==> config.mk <==
export PLATFORM = ihp-sg13g2
export DESIGN_NAME = hub75_scan_engine
export DESIGN_NICKNAME = d
export VERILOG_FILES = /design/src/rtl/hub75_scan_engine.sv
export SDC_FILE = /design/constraint.sdc
export NUM_CORES = 1
export LEC_CHECK = 0
export ABC_AREA = 1
export BUFFER_PORTS_ARGS = -buffer_cell sg13g2_buf_2
export CAP_MARGIN = 20
export CORE_MARGIN = 20
export CORE_UTILIZATION = 34
export CTS_CLUSTER_SIZE = 8
export DETAILED_ROUTE_END_ITERATION = 16
export HOLD_SLACK_MARGIN = 0.1
export SYNTH_ARGS = -nofsm -noshare
export SYNTH_HDL_FRONTEND = slang
export SYNTH_SLANG_ARGS = --single-unit
==> constraint.sdc <==
create_clock -name clk -period 1.5 [get_ports clk]
set_input_delay 0.15 -clock clk [delete_from_list [all_inputs] [get_ports clk]]
set_output_delay 0.15 -clock clk [all_outputs]
set_load 0.01 [all_outputs]
==> src/rtl/hub75_scan_engine.sv <==
// hub75_scan_engine
// -----------------
// Scans a 4096 x 12-bit RGB444 framebuffer out to a HUB75 panel.
// For each row pair it shifts one bit-plane of the top and bottom half.
// It then latches the plane and lights it for BASE_TICKS << plane cycles.
// There are 4 planes per row and 16 rows per frame.
//
// Ports
//   clk          system clock, rising edge
//   gls_reset    synchronous active-high reset
//   enable       start / keep scanning (looked at in IDLE and at frame end)
//   fb_addr      registered framebuffer read address
//   fb_data      framebuffer read data, one cycle behind fb_addr
//   s_clk        panel shift clock
//   s_r_t..s_b_b serial colour bits, top and bottom half
//   latch        panel latch, active high
//   noe          panel output enable, active low
//   mux          row-pair select
//   busy         high whenever not IDLE
//   frame_done   one-cycle pulse after the last plane of row 15

module hub75_scan_engine #(
   parameter int BASE_TICKS = 64
) (
   input  logic        clk,
   input  logic        gls_reset,
   input  logic        enable,
   output logic [11:0] fb_addr,
   input  logic [11:0] fb_data,
   output logic        s_clk,
   output logic        s_r_t,
   output logic        s_g_t,
   output logic        s_b_t,
   output logic        s_r_b,
   output logic        s_g_b,
   output logic        s_b_b,
   output logic        latch,
   output logic        noe,
   output logic [3:0]  mux,
   output logic        busy,
   output logic        frame_done
);

   typedef enum logic [2:0] {
      IDLE,
      FETCH_T,
      FETCH_B,
      SHIFT_LO,
      SHIFT_HI,
      BLANK,
      LATCH,
      DISPLAY
   } state_t;

   localparam logic [15:0] BASE_T16 = 16'(BASE_TICKS);

   state_t      state;
   state_t      next_state;

   logic [6:0]  col;
   logic [1:0]  plane;
   logic [3:0]  row;
   logic [15:0] disp;
   logic [11:0] top_pix;
   logic [11:0] bot_pix;

   logic [6:0]  col_nxt;
   logic [1:0]  plane_nxt;
   logic [3:0]  row_nxt;
   logic [15:0] disp_nxt;
   logic [11:0] fb_addr_nxt;
   logic [11:0] bot_src;

   logic        last_col;
   logic        disp_last;
   logic        frame_end;

   assign last_col  = (col == 7'd127);
   // "<= 1" rather than "== 1" so a zero weight cannot wrap into a 64k-cycle display
   assign disp_last = (disp <= 16'd1);
   assign frame_end = (state == DISPLAY) && disp_last && (plane == 2'd3) && (row == 4'd15);

   // State register
   always_ff @(posedge clk) begin
      if (gls_reset)
         state <= IDLE;
      else
         state <= next_state;
   end

   // Next-state logic; enable only matters in IDLE and on the last plane of a frame
   always_comb begin
      next_state = state;
      case (state)
         IDLE:     if (enable) next_state = FETCH_T;
         FETCH_T:  next_state = FETCH_B;
         FETCH_B:  next_state = SHIFT_LO;
         SHIFT_LO: next_state = SHIFT_HI;
         SHIFT_HI: next_state = last_col ? BLANK : FETCH_T;
         BLANK:    next_state = LATCH;
         LATCH:    next_state = DISPLAY;
         DISPLAY: begin
            if (disp_last) begin
               if (frame_end && !enable)
                  next_state = IDLE;
               else
                  next_state = FETCH_T;
            end
         end
         default:  next_state = IDLE;
      endcase
   end

   // Counter next values.
   // Also selects the address to present next cycle, so fb_addr is already valid in FETCH_T and FETCH_B.
   always_comb begin
      col_nxt     = col;
      plane_nxt   = plane;
      row_nxt     = row;
      disp_nxt    = disp;
      fb_addr_nxt = fb_addr;
      case (state)
         IDLE: begin
            if (enable) begin
               col_nxt   = 7'd0;
               plane_nxt = 2'd0;
               row_nxt   = 4'd0;
            end
         end
         SHIFT_HI: begin
            if (!last_col) col_nxt = col + 7'd1;
         end
         LATCH: begin
            disp_nxt = BASE_T16 << plane;
         end
         DISPLAY: begin
            disp_nxt = disp - 16'd1;
            if (disp_last) begin
               col_nxt = 7'd0;
               if (plane == 2'd3) begin
                  plane_nxt = 2'd0;
                  row_nxt   = row + 4'd1;
               end else begin
                  plane_nxt = plane + 2'd1;
               end
            end
         end
         default: ;
      endcase
      if (next_state == FETCH_T)
         fb_addr_nxt = {1'b0, row_nxt, col_nxt};
      else if (next_state == FETCH_B)
         fb_addr_nxt = {1'b1, row, col};
   end

   // Datapath registers.
   // The top pixel arrives in FETCH_B and the bottom pixel in SHIFT_LO.
   // mux only moves in BLANK, while the panel is dark.
   always_ff @(posedge clk) begin
      if (gls_reset) begin
         col        <= 7'd0;
         plane      <= 2'd0;
         row        <= 4'd0;
         disp       <= 16'd0;
         fb_addr    <= 12'd0;
         mux        <= 4'd0;
         top_pix    <= 12'd0;
         bot_pix    <= 12'd0;
         frame_done <= 1'b0;
      end else begin
         col        <= col_nxt;
         plane      <= plane_nxt;
         row        <= row_nxt;
         disp       <= disp_nxt;
         fb_addr    <= fb_addr_nxt;
         frame_done <= frame_end;
         if (state == BLANK)    mux     <= row;
         if (state == FETCH_B)  top_pix <= fb_data;
         if (state == SHIFT_LO) bot_pix <= fb_data;
      end
   end

   // Output decode.
   // In SHIFT_LO the bottom pixel is still on fb_data, so it is used directly.
   // The copy in bot_pix then holds the colours through SHIFT_HI.
   always_comb begin
      bot_src = (state == SHIFT_LO) ? fb_data : bot_pix;
      s_clk   = (state == SHIFT_HI);
      latch   = (state == LATCH);
      noe     = (state != DISPLAY);
      busy    = (state != IDLE);
      s_r_t   = top_pix[{2'b10, plane}];
      s_g_t   = top_pix[{2'b01, plane}];
      s_b_t   = top_pix[{2'b00, plane}];
      s_r_b   = bot_src[{2'b10, plane}];
      s_g_b   = bot_src[{2'b01, plane}];
      s_b_b   = bot_src[{2'b00, plane}];
   end

endmodule

# Word level (Yosys, flattened, before mapping)
# Cells that the tools add are included.
[classes]
n_eq_ne = 15
shift = 1
magnitude_cmp = 4
n_reduce_logical = 12
n_addsub = 4
muxes = 33
[op_table]
columns = ["operator", "count"]
rows = [
  ["one-hot mux 16 bit (2 select lines)", 1],
  ["one-hot mux 3 bit (8 select lines)", 1],
  ["two-way mux 11 bit", 2],
  ["two-way mux 7 bit", 3],
  ["one-hot mux 7 bit (3 select lines)", 1],
  ["<= comparator 16 x 1 -> 1 bit, second input constant", 1],
  ["left shift 7 x 2 -> 16 bit, first input constant", 1],
  ["subtractor 16 x 1 -> 16 bit, second input constant", 1],
  ["binary-select mux 1 bit (select 2 bit)", 6],
  ["== test 3 bit, second input constant", 4],
  ["two-way mux 12 bit", 1],
  ["two-way mux 4 bit", 3],
  ["== test 3 x 2 -> 1 bit, second input constant", 3],
  ["two-way mux 3 bit", 3],
  ["one-hot mux 4 bit (2 select lines)", 1],
  ["adder 7 x 1 -> 7 bit, second input constant", 1],
  ["== test 7 bit, second input constant", 1],
  ["two-way mux 1 bit", 7],
  ["== test 3 x 1 -> 1 bit, second input constant", 2],
  ["two-way mux 2 bit", 3],
  ["nonzero test 2 bit", 3],
  ["< comparator 2 x 5 -> 1 bit, second input constant", 1],
  ["< comparator 3 x 5 -> 1 bit, second input constant", 1],
  ["< comparator 4 x 5 -> 1 bit, second input constant", 1],
  ["13 further kinds", 17],
]
[totals]
wordCells = 80
inputBits = 15
reg_bits = 73
out_inout_bits = 27

# Depth between registers and ports, before layout
# Gate-level depths: netlist of the first run.
[depth]
word_depth = 11
ltp_mapped = 13
depth_no_buf = 13

# Worst setup path after synthesis of the first run
# Ideal clock, no wire load.
[synth_timing]
path_type = "reg2out"
startpoint = "register state[1]"
endpoint = "output s_g_b"
path_buffers = 2
required_time_ps = 1350
slack_ps = 346
arrival_time_ps = 1004
path_stages_with_launch = 8
path_cell_list = "dfrbpq_1 buf_8 nand2_1 nor2_1 buf_2 mux2_1 a22oi_1 nand3_1"
[synth_between]
elab_chain_len = 4
[synth_lines]
columns = ["item", "line_no", "source"]
rows = [
  ["start: declaration", "57", "state_t state;"],
  ["start signal: assignment", "88", "state <= next_state;"],
  ["== test 3 x 2 -> 1 bit", "187", "bot_src = (state == SHIFT_LO) ? fb_data : bot_pix;"],
  ["two-way mux 12 bit", "-", ""],
  ["binary-select mux 1 bit (select 2 bit)", "196", "s_g_b = bot_src[{2'b01, plane}];"],
  ["two-way mux 1 bit (not written as such)", "196", ""],
  ["end: declaration", "35", "output logic s_g_b,"],
]
# Every way passes these cells. The select of a mux whose other input is x is not followed.

# Worst setup path in the final report of the first run
# Same ends and word-level chain as after synthesis.

==> results of run 1 <==
## state kept, by name (all words and copies together) (netlist names)
register / cells
bot_pix: 12
col: 7
disp: 16
fb_addr: 12
frame_done: 1
mux: 4
plane: 2
row: 4
state: 3
top_pix: 12
## layer usage
| metal | wire, microns | vias to the layer above |
|---|---|---|
| Metal4 | 636 | 0 |
| Metal1 | - | 1842 |
| Metal5 | 0 | - |
| Metal2 | 7268 | 1514 |
| Metal3 | 5344 | 94 |
## timing repair
| item | 4_1_cts | 5_1_grt |
|---|---|---|
| hold endpoints to repair | 14 | 0 |
| gates resized for setup | 4 | 5 |
| pin swaps | 1 | 6 |
| endpoints found under the setup margin | 3 | 11 |
| hold buffers | 12 | 0 |
| setup buffers | 2 | 13 |
## placed cells by master (no fill, tap or decap), types with 3 or more instances in the layout
cell,netlist,final
a21oi_1,56,56
a22oi_1,12,12
and2_1,17,17
buf_1,11,32
buf_16,0,16
buf_2,1,46
dfrbpq_1,73,70
dfrbpq_2,0,3
dlygate4sd3_1,0,12
inv_1,49,56
inv_2,4,4
mux2_1,12,12
nand2_1,54,52
nand2_2,7,9
nand3_1,22,22
nand3b_1,3,3
nor2_1,44,43
nor2_2,12,13
nor2b_1,8,8
nor3_1,13,13
o21ai_1,41,41
tiehi,1,73
## final cells by class
class                      count  area share [%]
tie                           73           5.897
clock buffer                  17           8.340
inverter                      54           3.413
timing repair buffer          91           9.673
sequential                    73           39.86
multi-input combinational    314           32.39
clock inverter                 7          0.4241
## metrics by stage
stage | util, % | total power, W | setup TNS (ns)
after floorplan | - | 0.003003 | 0
after global placement | 39.54 | 0.003120 | 0
after detailed placement | 39.54 | 0.003129 | 0
after CTS | 44.63 | 0.005425 | 0
after global routing | 45.22 | 0.005568 | -0.01357
final | 45.22 | 0.005402 | 0
## where the power goes
part	internal, W	switching [W]
clock network	0.00161	0.000655
logic	0.000142	0.000229
registers	0.00274	0.0000285
total	0.00449	0.000912
## cells by family (layout without fill, tap and decap cells)
logic type                after synthesis  count (layout)  synth area share, %
buffers and inverters                  68             169                6.270
muxes                                  12              12                3.148
DFF                                    73              73                51.71
other                                   1              73               0.1049
and+or+nand+nor                       188             188                23.17
AOI/OAI and AO/OA                     112             112                15.18
xor gates and xnor gates                2               2               0.4198
## worst max-delay path: cells and delay by family (launching register included)
family,cells,cell delay (ns)
mux,1,0.17
buf+inv,2,0.23
compound gates,1,0.08
simple gates,3,0.29
flops,1,0.21
## path summary, 6_finish.rpt
path,from,endpoint
setup / recovery,state[1]$_SDFF_PP0_,s_g_b
hold / removal,fb_data[7],top_pix[7]$_SDFFE_PP0P_
setup reg to reg,col[0]$_SDFF_PP0_,fb_addr[10]$_SDFFE_PP0P_
hold reg to reg,top_pix[10]$_SDFFE_PP0P_,top_pix[10]$_SDFFE_PP0P_
==> results.yml, run 1 <==
run_status:
  status: "finished, violations left"
  failed_checks: "fanout limit"
final_layout:
  nFillCells: 1199
  seq_area_sq_mm: 0.003582
  finalNonFillerCells: 629
  nets: 639
  multi_input_area_sq_mm: 0.002910
  syn_to_final_growth_pct: 29.91
  fin_area_sq_mm: 0.008985
  antenna_cells: 0
  final_layout_size_suffix_gt1_share_pct: 15.74
synth:
  yosysSeqAreaShare_pct: 51.71
  synth-seq-cells: 73
  yosysTopAreaCell: "dfrbpq_1"
  synth_flop_cell: "dfrbpq_1"
  yosysMostFrequentCell: "dfrbpq_1"
  synthTopCellsByCount: "73 x dfrbpq_1, 56 x a21oi_1, 54 x nand2_1"
  synth_top_area_share_pct: 51.71
  netlist_instances: 456
  ys_types: 32
  syn_avg_cell_area_sq_um: 15.17
  synth_warnings: 1
  syn_area_sq_mm: 0.006916
  synthTopCellsByArea: "dfrbpq_1 52%, a21oi_1 7.3%, nand2_1 5.7%, o21ai_1 5.4%, nor2_1 4.6%"
route:
  final_antenna_net_count: 0
  wl_per_cell_microns: 21.06
  dr.pass1.iters: 4
  vias_per_cell: 5.485
  drt_iter0_drc: 226
  via_count: 3450
  wirelength_mm: 13.25
  drc: 0
global_routing:
  groute.usage.overall_pct: 5.517
  gr-usage-metal2_pct: 14.50
  overflow: 0
  grtUsagemetal4_pct: 0.2023
  use_metal3_pct: 8.141
  grt_pass1_vias: 3478
  grt_pass1_wl_mm: 21.21
  grt_max_degree: 17
  antenna_found_initial: 0
  busiest_layer: "Metal2"
clock_tree:
  path_clk_slew_ns: 0.03
  cts_tree: "done"
  cts_sinks: 73
  clk_path_buf_depth: 2
  cts-buffers-inserted: 17
  htreeDepth: 4
  cts_root_buf: "buf_8"
  clock_latency_ns: 0.29
sta:
  fmax_ghz: 0.7098
  period_minus_slack_ns: 1.409
  drv_slew: 0
  finalSetupViolations: 0
  slew-limit-headroom_pct: 84.02
  worst_slew_pin_slew_ns: 0.4006
  skew_ns: 0.007691
  drv_fanout: 1
  fin_crit_sh_pct: 93.93
  hold_viol_final: 0
  fin_ws_ns: 0.09107
  whs_ns: 0.1191
power:
  leakagePower_nw: 730.0
  peakVddDrop_mv: 9.116
  powerDensity_mw_per_mm2: 601.2
worst_setup_path:
  r2r_setup_slack_ns: 0.11
  path_cells: "nand2_2, nor2_2, buf_2, mux2_1, a22oi_1, nand3_1, buf_2"
  required_ns: 1.35
  crit_top_cell: "buf_2"
  cp-start-kind: "flip-flop"
  critPathMaxStageDelay_ns: 0.21
  slowest_stage: "dfrbpq_2"
  cp.arrival_ns: 1.26
  rr_worst_depth: 10
  end_kind: "primary output"
  path_class: "reg -> out"
  crit_fanout: 5
die:
  initial_core_util_pct: 34.81
  ios: 42
  fp.dieArea_sq_mm: 0.03335
  die_h_microns: 182.6
  coreArea_sq_mm: 0.01987
  die_x_microns: 182.6
  tapCellCount: 0
  row_count: 37
min_path:
  min_path_cells: 3
  hp-class: "in -> reg"
flow_run:
  maxCapViolCount: 0
placement:
  dp_slack_ns: 0.02454
  dpl.cell_count: 578
  detailedPlacementHpwl_mm: 10.02
  place_congestion: 0.4859
  place_area_sq_mm: 0.007856
  io_buffers: 41
Power figures use the tool's default switching activity.
==> run 2: changes to the inputs <==
--- a/config.mk
+++ b/config.mk
@@ -9,10 +9,12 @@
 export BUFFER_PORTS_ARGS = -buffer_cell sg13g2_buf_2
 export CAP_MARGIN = 20
 export CORE_MARGIN = 20
-export CORE_UTILIZATION = 34
+export CORE_UTILIZATION = 50
+export CTS_CLUSTER_DIAMETER = 80
 export CTS_CLUSTER_SIZE = 8
 export DETAILED_ROUTE_END_ITERATION = 16
 export HOLD_SLACK_MARGIN = 0.1
+export PLACE_DENSITY = 0.71
 export SYNTH_ARGS = -nofsm -noshare
 export SYNTH_HDL_FRONTEND = slang
 export SYNTH_SLANG_ARGS = --single-unit
==> results.yml, run 2 (synthesis gave the netlist of run 1 again) <==
sta:
  period_minus_slack_ns: 1.449
  worst_slew_pin_slew_ns: 0.4133
  fin_crit_sh_pct: 96.57
  fmax_ghz: 0.6904
  finalSetupViolations: 0
  drv_slew: 0
  fin_ws_ns: 0.05147
  hold_viol_final: 0
  skew_ns: 0.004591
  slew-limit-headroom_pct: 83.52
  drv_fanout: 1
  rsz0062_at_grt: "true"
worst_setup_path:
  r2r-end: "fb_addr[8]$_SDFFE_PP0P_"
  cp-start-kind: "flip-flop"
  crit_top_cell: "buf_2"
  path_cells: "nand2_2, nor2_2, buf_2, mux2_1, a22oi_1, nand2_1, buf_2"
  r2r_setup_slack_ns: 0.14
  slowest_stage: "dfrbpq_2"
  cp.arrival_ns: 1.30
  required_ns: 1.35
  critPathMaxStageDelay_ns: 0.23
  end_kind: "primary output"
  rr_startpoint: "state[1]$_SDFF_PP0_"
  cp-endpoint: "s_b_b"
  rr_worst_depth: 11
  critPathLaunch: "state[1]$_SDFF_PP0_"
  path_class: "reg -> out"
  crit_fanout: 7
clock_tree:
  clock_latency_ns: 0.33
  cts-buffers-inserted: 17
  cts_root_buf: "buf_4"
  cts_tree: "done"
  cts_sinks: 73
  htreeDepth: 4
  clk_path_buf_depth: 2
  path_clk_slew_ns: 0.03
power:
  total_power_w: 0.004491
  peakVddDrop_mv: 6.250
  switching_share_pct: 17.60
  powerDensity_mw_per_mm2: 515.9
  leakagePower_nw: 330.9
  power_frac_clock_pct: 30.0
  p_switching_w: 0.0007905
  seq_power_share_pct: 61.6
  power_frac_comb_pct: 8.4
  p_int_w: 0.003700
final_layout:
  final_common_cell: "tiehi"
  antenna_cells: 0
  fin_area_sq_mm: 0.008705
  final_cell_mix: "73 x tiehi, 71 x dfrbpq_1, 56 x inv_1, 56 x a21oi_1, 52 x nand2_1"
  syn_to_final_growth_pct: 25.87
  largest_register_ffs: 16
  final_layout_size_suffix_gt1_share_pct: 15.18
  nets: 649
  top_register: "disp"
  fin_util_pct: 65.55
die:
  die_h_microns: 157.6
  fp.dieArea_sq_mm: 0.02484
  coreArea_sq_mm: 0.01328
  tapCellCount: 0
  row_count: 30
  initial_core_util_pct: 52.08
  ios: 42
  die_x_microns: 157.6
global_routing:
  grt_pass1_wl_mm: 20.92
  groute.usage.overall_pct: 7.439
  overflow: 0
  grt_max_degree: 17
  antenna_found_initial: 0
  grt_pass1_vias: 3473
route:
  drt_iter0_drc: 185
  final_antenna_net_count: 0
  dr.pass1.iters: 4
  wl_per_cell_microns: 20.58
  via_count: 3452
  drc: 0
  vias_per_cell: 5.402
  wirelength_mm: 13.15
run_status:
  failed_checks: "fanout limit"
  status: "finished, violations left"
min_path:
  min_path_cells: 3
  hp-class: "in -> reg"
placement:
  io_buffers: 41
  detailedPlacementHpwl_mm: 9.817
  place_area_sq_mm: 0.007896
  dp_slack_ns: 0.07517
  place_congestion: 0.4861
flow_run:
  maxCapViolCount: 0
run 2: how the worst min path moves through the flow:
stage                                  startpoint                 endpoint  slack, ns
final                                   gls_reset    bot_pix[0]$_SDFF_PP0_       0.12
after CTS                               gls_reset     disp[2]$_SDFFE_PP0P_       0.11
after floorplan           top_pix[8]$_SDFFE_PP0P_  top_pix[8]$_SDFFE_PP0P_       0.27
after detailed placement  top_pix[1]$_SDFFE_PP0P_  top_pix[1]$_SDFFE_PP0P_       0.28
after global routing                    gls_reset     disp[2]$_SDFFE_PP0P_       0.12
after global placement    top_pix[5]$_SDFFE_PP0P_  top_pix[5]$_SDFFE_PP0P_       0.28
run 2: area by class of cell:
cell class / count / area, sq um
Fill cell: 679 / 4576
Sequential cell: 73 / 3580
Multi-Input combinational cell: 314 / 2910
Timing Repair Buffer: 101 / 948.9
Tie cell: 73 / 529.8
Clock buffer: 17 / 391.9
Inverter: 54 / 306.6
Clock inverter: 7 / 38.10
run 2: metal layers:
metal   routed length (microns)  GRT usage (%)  part of all wire (%)  vias to the layer above
Metal1                        -              -                     -                     1860
Metal4                      381              0                   2.9                        0
Metal3                     5432          11.24                    41                       83
Metal5                        0              0                     0                        -
Metal2                     7339          19.48                    56                     1509
run 2: power by group through the flow:
stage | registers, W | logic, W | clock network (W)
after CTS | 0.00277 | 0.000362 | 0.00137
after detailed placement | 0.00279 | 0.000338 | 0
after global routing | 0.00277 | 0.000425 | 0.00145
after floorplan | 0.00279 | 0.000216 | 0
final | 0.00277 | 0.000377 | 0.00135
after global placement | 0.00279 | 0.000332 | 0
run 2: per-stage QoR:
stage	std cells	hold WS, ns	setup TNS, ns
after global placement	584	0.2765	0
after detailed placement	584	0.2807	0
after global routing	639	0.1169	-0.1613
after floorplan	528	0.2660	0
final	639	0.1228	0
after CTS	621	0.1072	-0.007938
run 2: repair_timing:
| item | 4_1_cts | 5_1_grt |
|---|---|---|
| setup buffers | 0 | 18 |
| pin swaps | 0 | 8 |
| hold endpoints to repair | 16 | 0 |
| hold buffers | 13 | 0 |
| endpoints found under the setup margin | 3 | 12 |
| gates resized for setup | 6 | 4 |
run 2: critical path, delay by kind of cell (launching register included):
kind	cells	cell delay [ns]
flops	1	0.23
mux	1	0.17
compound gates	1	0.09
buf+inv	2	0.21
simple gates	3	0.26
==> run 3: changes to the inputs <==
--- a/config.mk
+++ b/config.mk
@@ -9,12 +9,13 @@
 export BUFFER_PORTS_ARGS = -buffer_cell sg13g2_buf_2
 export CAP_MARGIN = 20
 export CORE_MARGIN = 20
-export CORE_UTILIZATION = 50
+export CORE_UTILIZATION = 46
 export CTS_CLUSTER_DIAMETER = 80
 export CTS_CLUSTER_SIZE = 8
 export DETAILED_ROUTE_END_ITERATION = 16
 export HOLD_SLACK_MARGIN = 0.1
-export PLACE_DENSITY = 0.71
+export PLACE_DENSITY = 0.66
+export RECOVER_POWER = 25
 export SYNTH_ARGS = -nofsm -noshare
 export SYNTH_HDL_FRONTEND = slang
 export SYNTH_SLANG_ARGS = --single-unit
==> constraint.sdc (replaced) <==
create_clock -name clk -period 1.58 [get_ports clk]
set_input_delay 0.158 -clock clk [delete_from_list [all_inputs] [get_ports clk]]
set_output_delay 0.158 -clock clk [all_outputs]
set_load 0.01 [all_outputs]
==> results.yml, run 3 (synthesis gave the netlist of run 1 again) <==
sta:
  fmax_ghz: 0.6526
  skew_ns: 0.01168
  setup_tns_ns: 0
  drv_slew: 0
  rsz0062_at_grt: "true"
  fin_crit_sh_pct: 96.98
  finalSetupViolations: 0
  slew-limit-headroom_pct: 84.09
  whs_ns: 0.2883
  period_minus_slack_ns: 1.532
  hold_viol_final: 0
  drv_fanout: 1
  worst_slew_pin_slew_ns: 0.3989
final_layout:
  fin_area_sq_mm: 0.008566
  largest_register_ffs: 16
  syn_to_final_growth_pct: 23.85
  top_register: "disp"
  nets: 632
  final_common_cell: "tiehi"
  antenna_cells: 0
  nFillCells: 779
  final_layout_size_suffix_gt1_share_pct: 12.54
  seq_area_sq_mm: 0.003578
  final_cell_mix: "73 x tiehi, 72 x dfrbpq_1, 56 x inv_1, 56 x a21oi_1, 53 x nand2_1"
  multi_input_area_sq_mm: 0.002907
route:
  wl_per_cell_microns: 21.00
  wl_metal3_mm: 5.705
  wl_metal2_mm: 7.223
  drt_iter0_drc: 127
  wl_metal4_microns: 134
  final_antenna_net_count: 0
  via_count: 3307
  wirelength_mm: 13.06
  dr.pass1.iters: 4
  vias_per_cell: 5.317
  drc: 0
worst_setup_path:
  path_class: "reg -> out"
  rr_startpoint: "disp[3]$_SDFFE_PP0P_"
  r2r-end: "fb_addr[8]$_SDFFE_PP0P_"
  crit_fanout: 8
  required_ns: 1.42
  end_kind: "primary output"
  cp.arrival_ns: 1.37
  cp-start-kind: "flip-flop"
  rr_worst_depth: 11
  r2r_setup_slack_ns: 0.17
power:
  peakVddDrop_mv: 11.21
  leakagePower_nw: 403.5
  powerDensity_mw_per_mm2: 496.0
  total_power_w: 0.004248
min_path:
  hold_end: "top_pix[8]$_SDFFE_PP0P_"
  min_path_cells: 2
  min_from: "top_pix[8]$_SDFFE_PP0P_"
  hp-class: "reg -> reg"
clock_tree:
  cts_tree: "done"
  path_clk_slew_ns: 0.03
  clk_path_buf_depth: 2
  cts-buffers-inserted: 17
  cts_root_buf: "buf_4"
  clock_latency_ns: 0.34
  htreeDepth: 4
  cts_sinks: 73
global_routing:
  antenna_found_initial: 0
  overflow: 0
  grt_pass1_vias: 3475
  grt_pass1_wl_mm: 21.00
  groute.usage.overall_pct: 6.988
  grt_max_degree: 17
placement:
  detailedPlacementHpwl_mm: 9.948
  place_area_sq_mm: 0.007898
  place_congestion: 0.4856
  io_buffers: 41
die:
  die_h_microns: 162.6
  initial_core_util_pct: 48.22
  ios: 42
  coreArea_sq_mm: 0.01434
  tapCellCount: 0
  row_count: 31
  die_x_microns: 162.6
  fp.dieArea_sq_mm: 0.02645
flow_run:
  maxCapViolCount: 0
run_status:
  status: "finished, violations left"
  failed_checks: "fanout limit"
run 3: changes by cell type in the layout (fill, tap and decap cells not counted):
cell and change:
nand2_2 -1, dfrbpq_1 +1, buf_8 +1, dfrbpq_2 -1, nand2_1 +1, buf_2 -19, buf_4 +1
run 3: what timing repair did:
action                                  CTS  global route
hold buffers                             13             0
setup buffers                             0             2
pin swaps                                 0             2
resized for setup                         5             4
endpoints found under the setup margin    3             3
hold endpoints to repair                 14             0
run 3: area by class of cell:
type                    instances  share of cell area, %
flip-flops and latches         73                  41.77
multi-input cells             314                  33.93
repair buffers                 84                  9.511
tie cells                      73                  6.185
clock buffers                  17                  4.575
inverters                      54                  3.580
clock inverters                 7                 0.4448
run 3: metrics by stage:
step           util, %  instances  worst slack [ns]
2_1_floorplan        -        528            0.4179
3_3_place_gp     55.07        583            0.1672
3_5_place_dp     55.07        583            0.1580
4_1_cts          59.65        620           0.03685
5_1_grt          59.72        622          -0.05610
6_report         59.72        622           0.04765
run 3: layer usage:
metal / vias up / share of wire (%) / track usage [%]
Metal5: - / 0 / 0
Metal4: 0 / 1.0 / 0
Metal3: 29 / 44 / 11.31
Metal2: 1461 / 55 / 17.34
Metal1: 1817 / - / -
run 3: critical path: stages, from the launching register on:
cell and delay [ns]:
dfrbpq_1 0.23, nand2_2 0.09, nor2_2 0.14, buf_8 0.13
mux2_1 0.18, a22oi_1 0.10, nand2_1 0.08, buf_2 0.09
run 3: worst max-delay path by stage:
| stage | start | end | slack [ns] | cells after the start |
|---|---|---|---|---|
| after floorplan | state[1]$_SDFF_PP0_ | s_g_b | 0.42 | 7 |
| after global placement | state[1]$_SDFF_PP0_ | s_g_b | 0.17 | 7 |
| after detailed placement | state[1]$_SDFF_PP0_ | s_g_b | 0.16 | 7 |
| after CTS | state[1]$_SDFF_PP0_ | s_g_b | 0.04 | 7 |
| after global routing | state[1]$_SDFF_PP0_ | s_r_b | -0.06 | 7 |
| final | state[0]$_SDFF_PP0_ | s_r_b | 0.05 | 7 |
run 3: where the power goes:
part	internal, W	switching (W)	total [W]
sequential	0.00260	0.0000298	0.00263
clock	0.000776	0.000499	0.00127
combinational	0.000133	0.000215	0.000347
total	0.00350	0.000743	0.00425
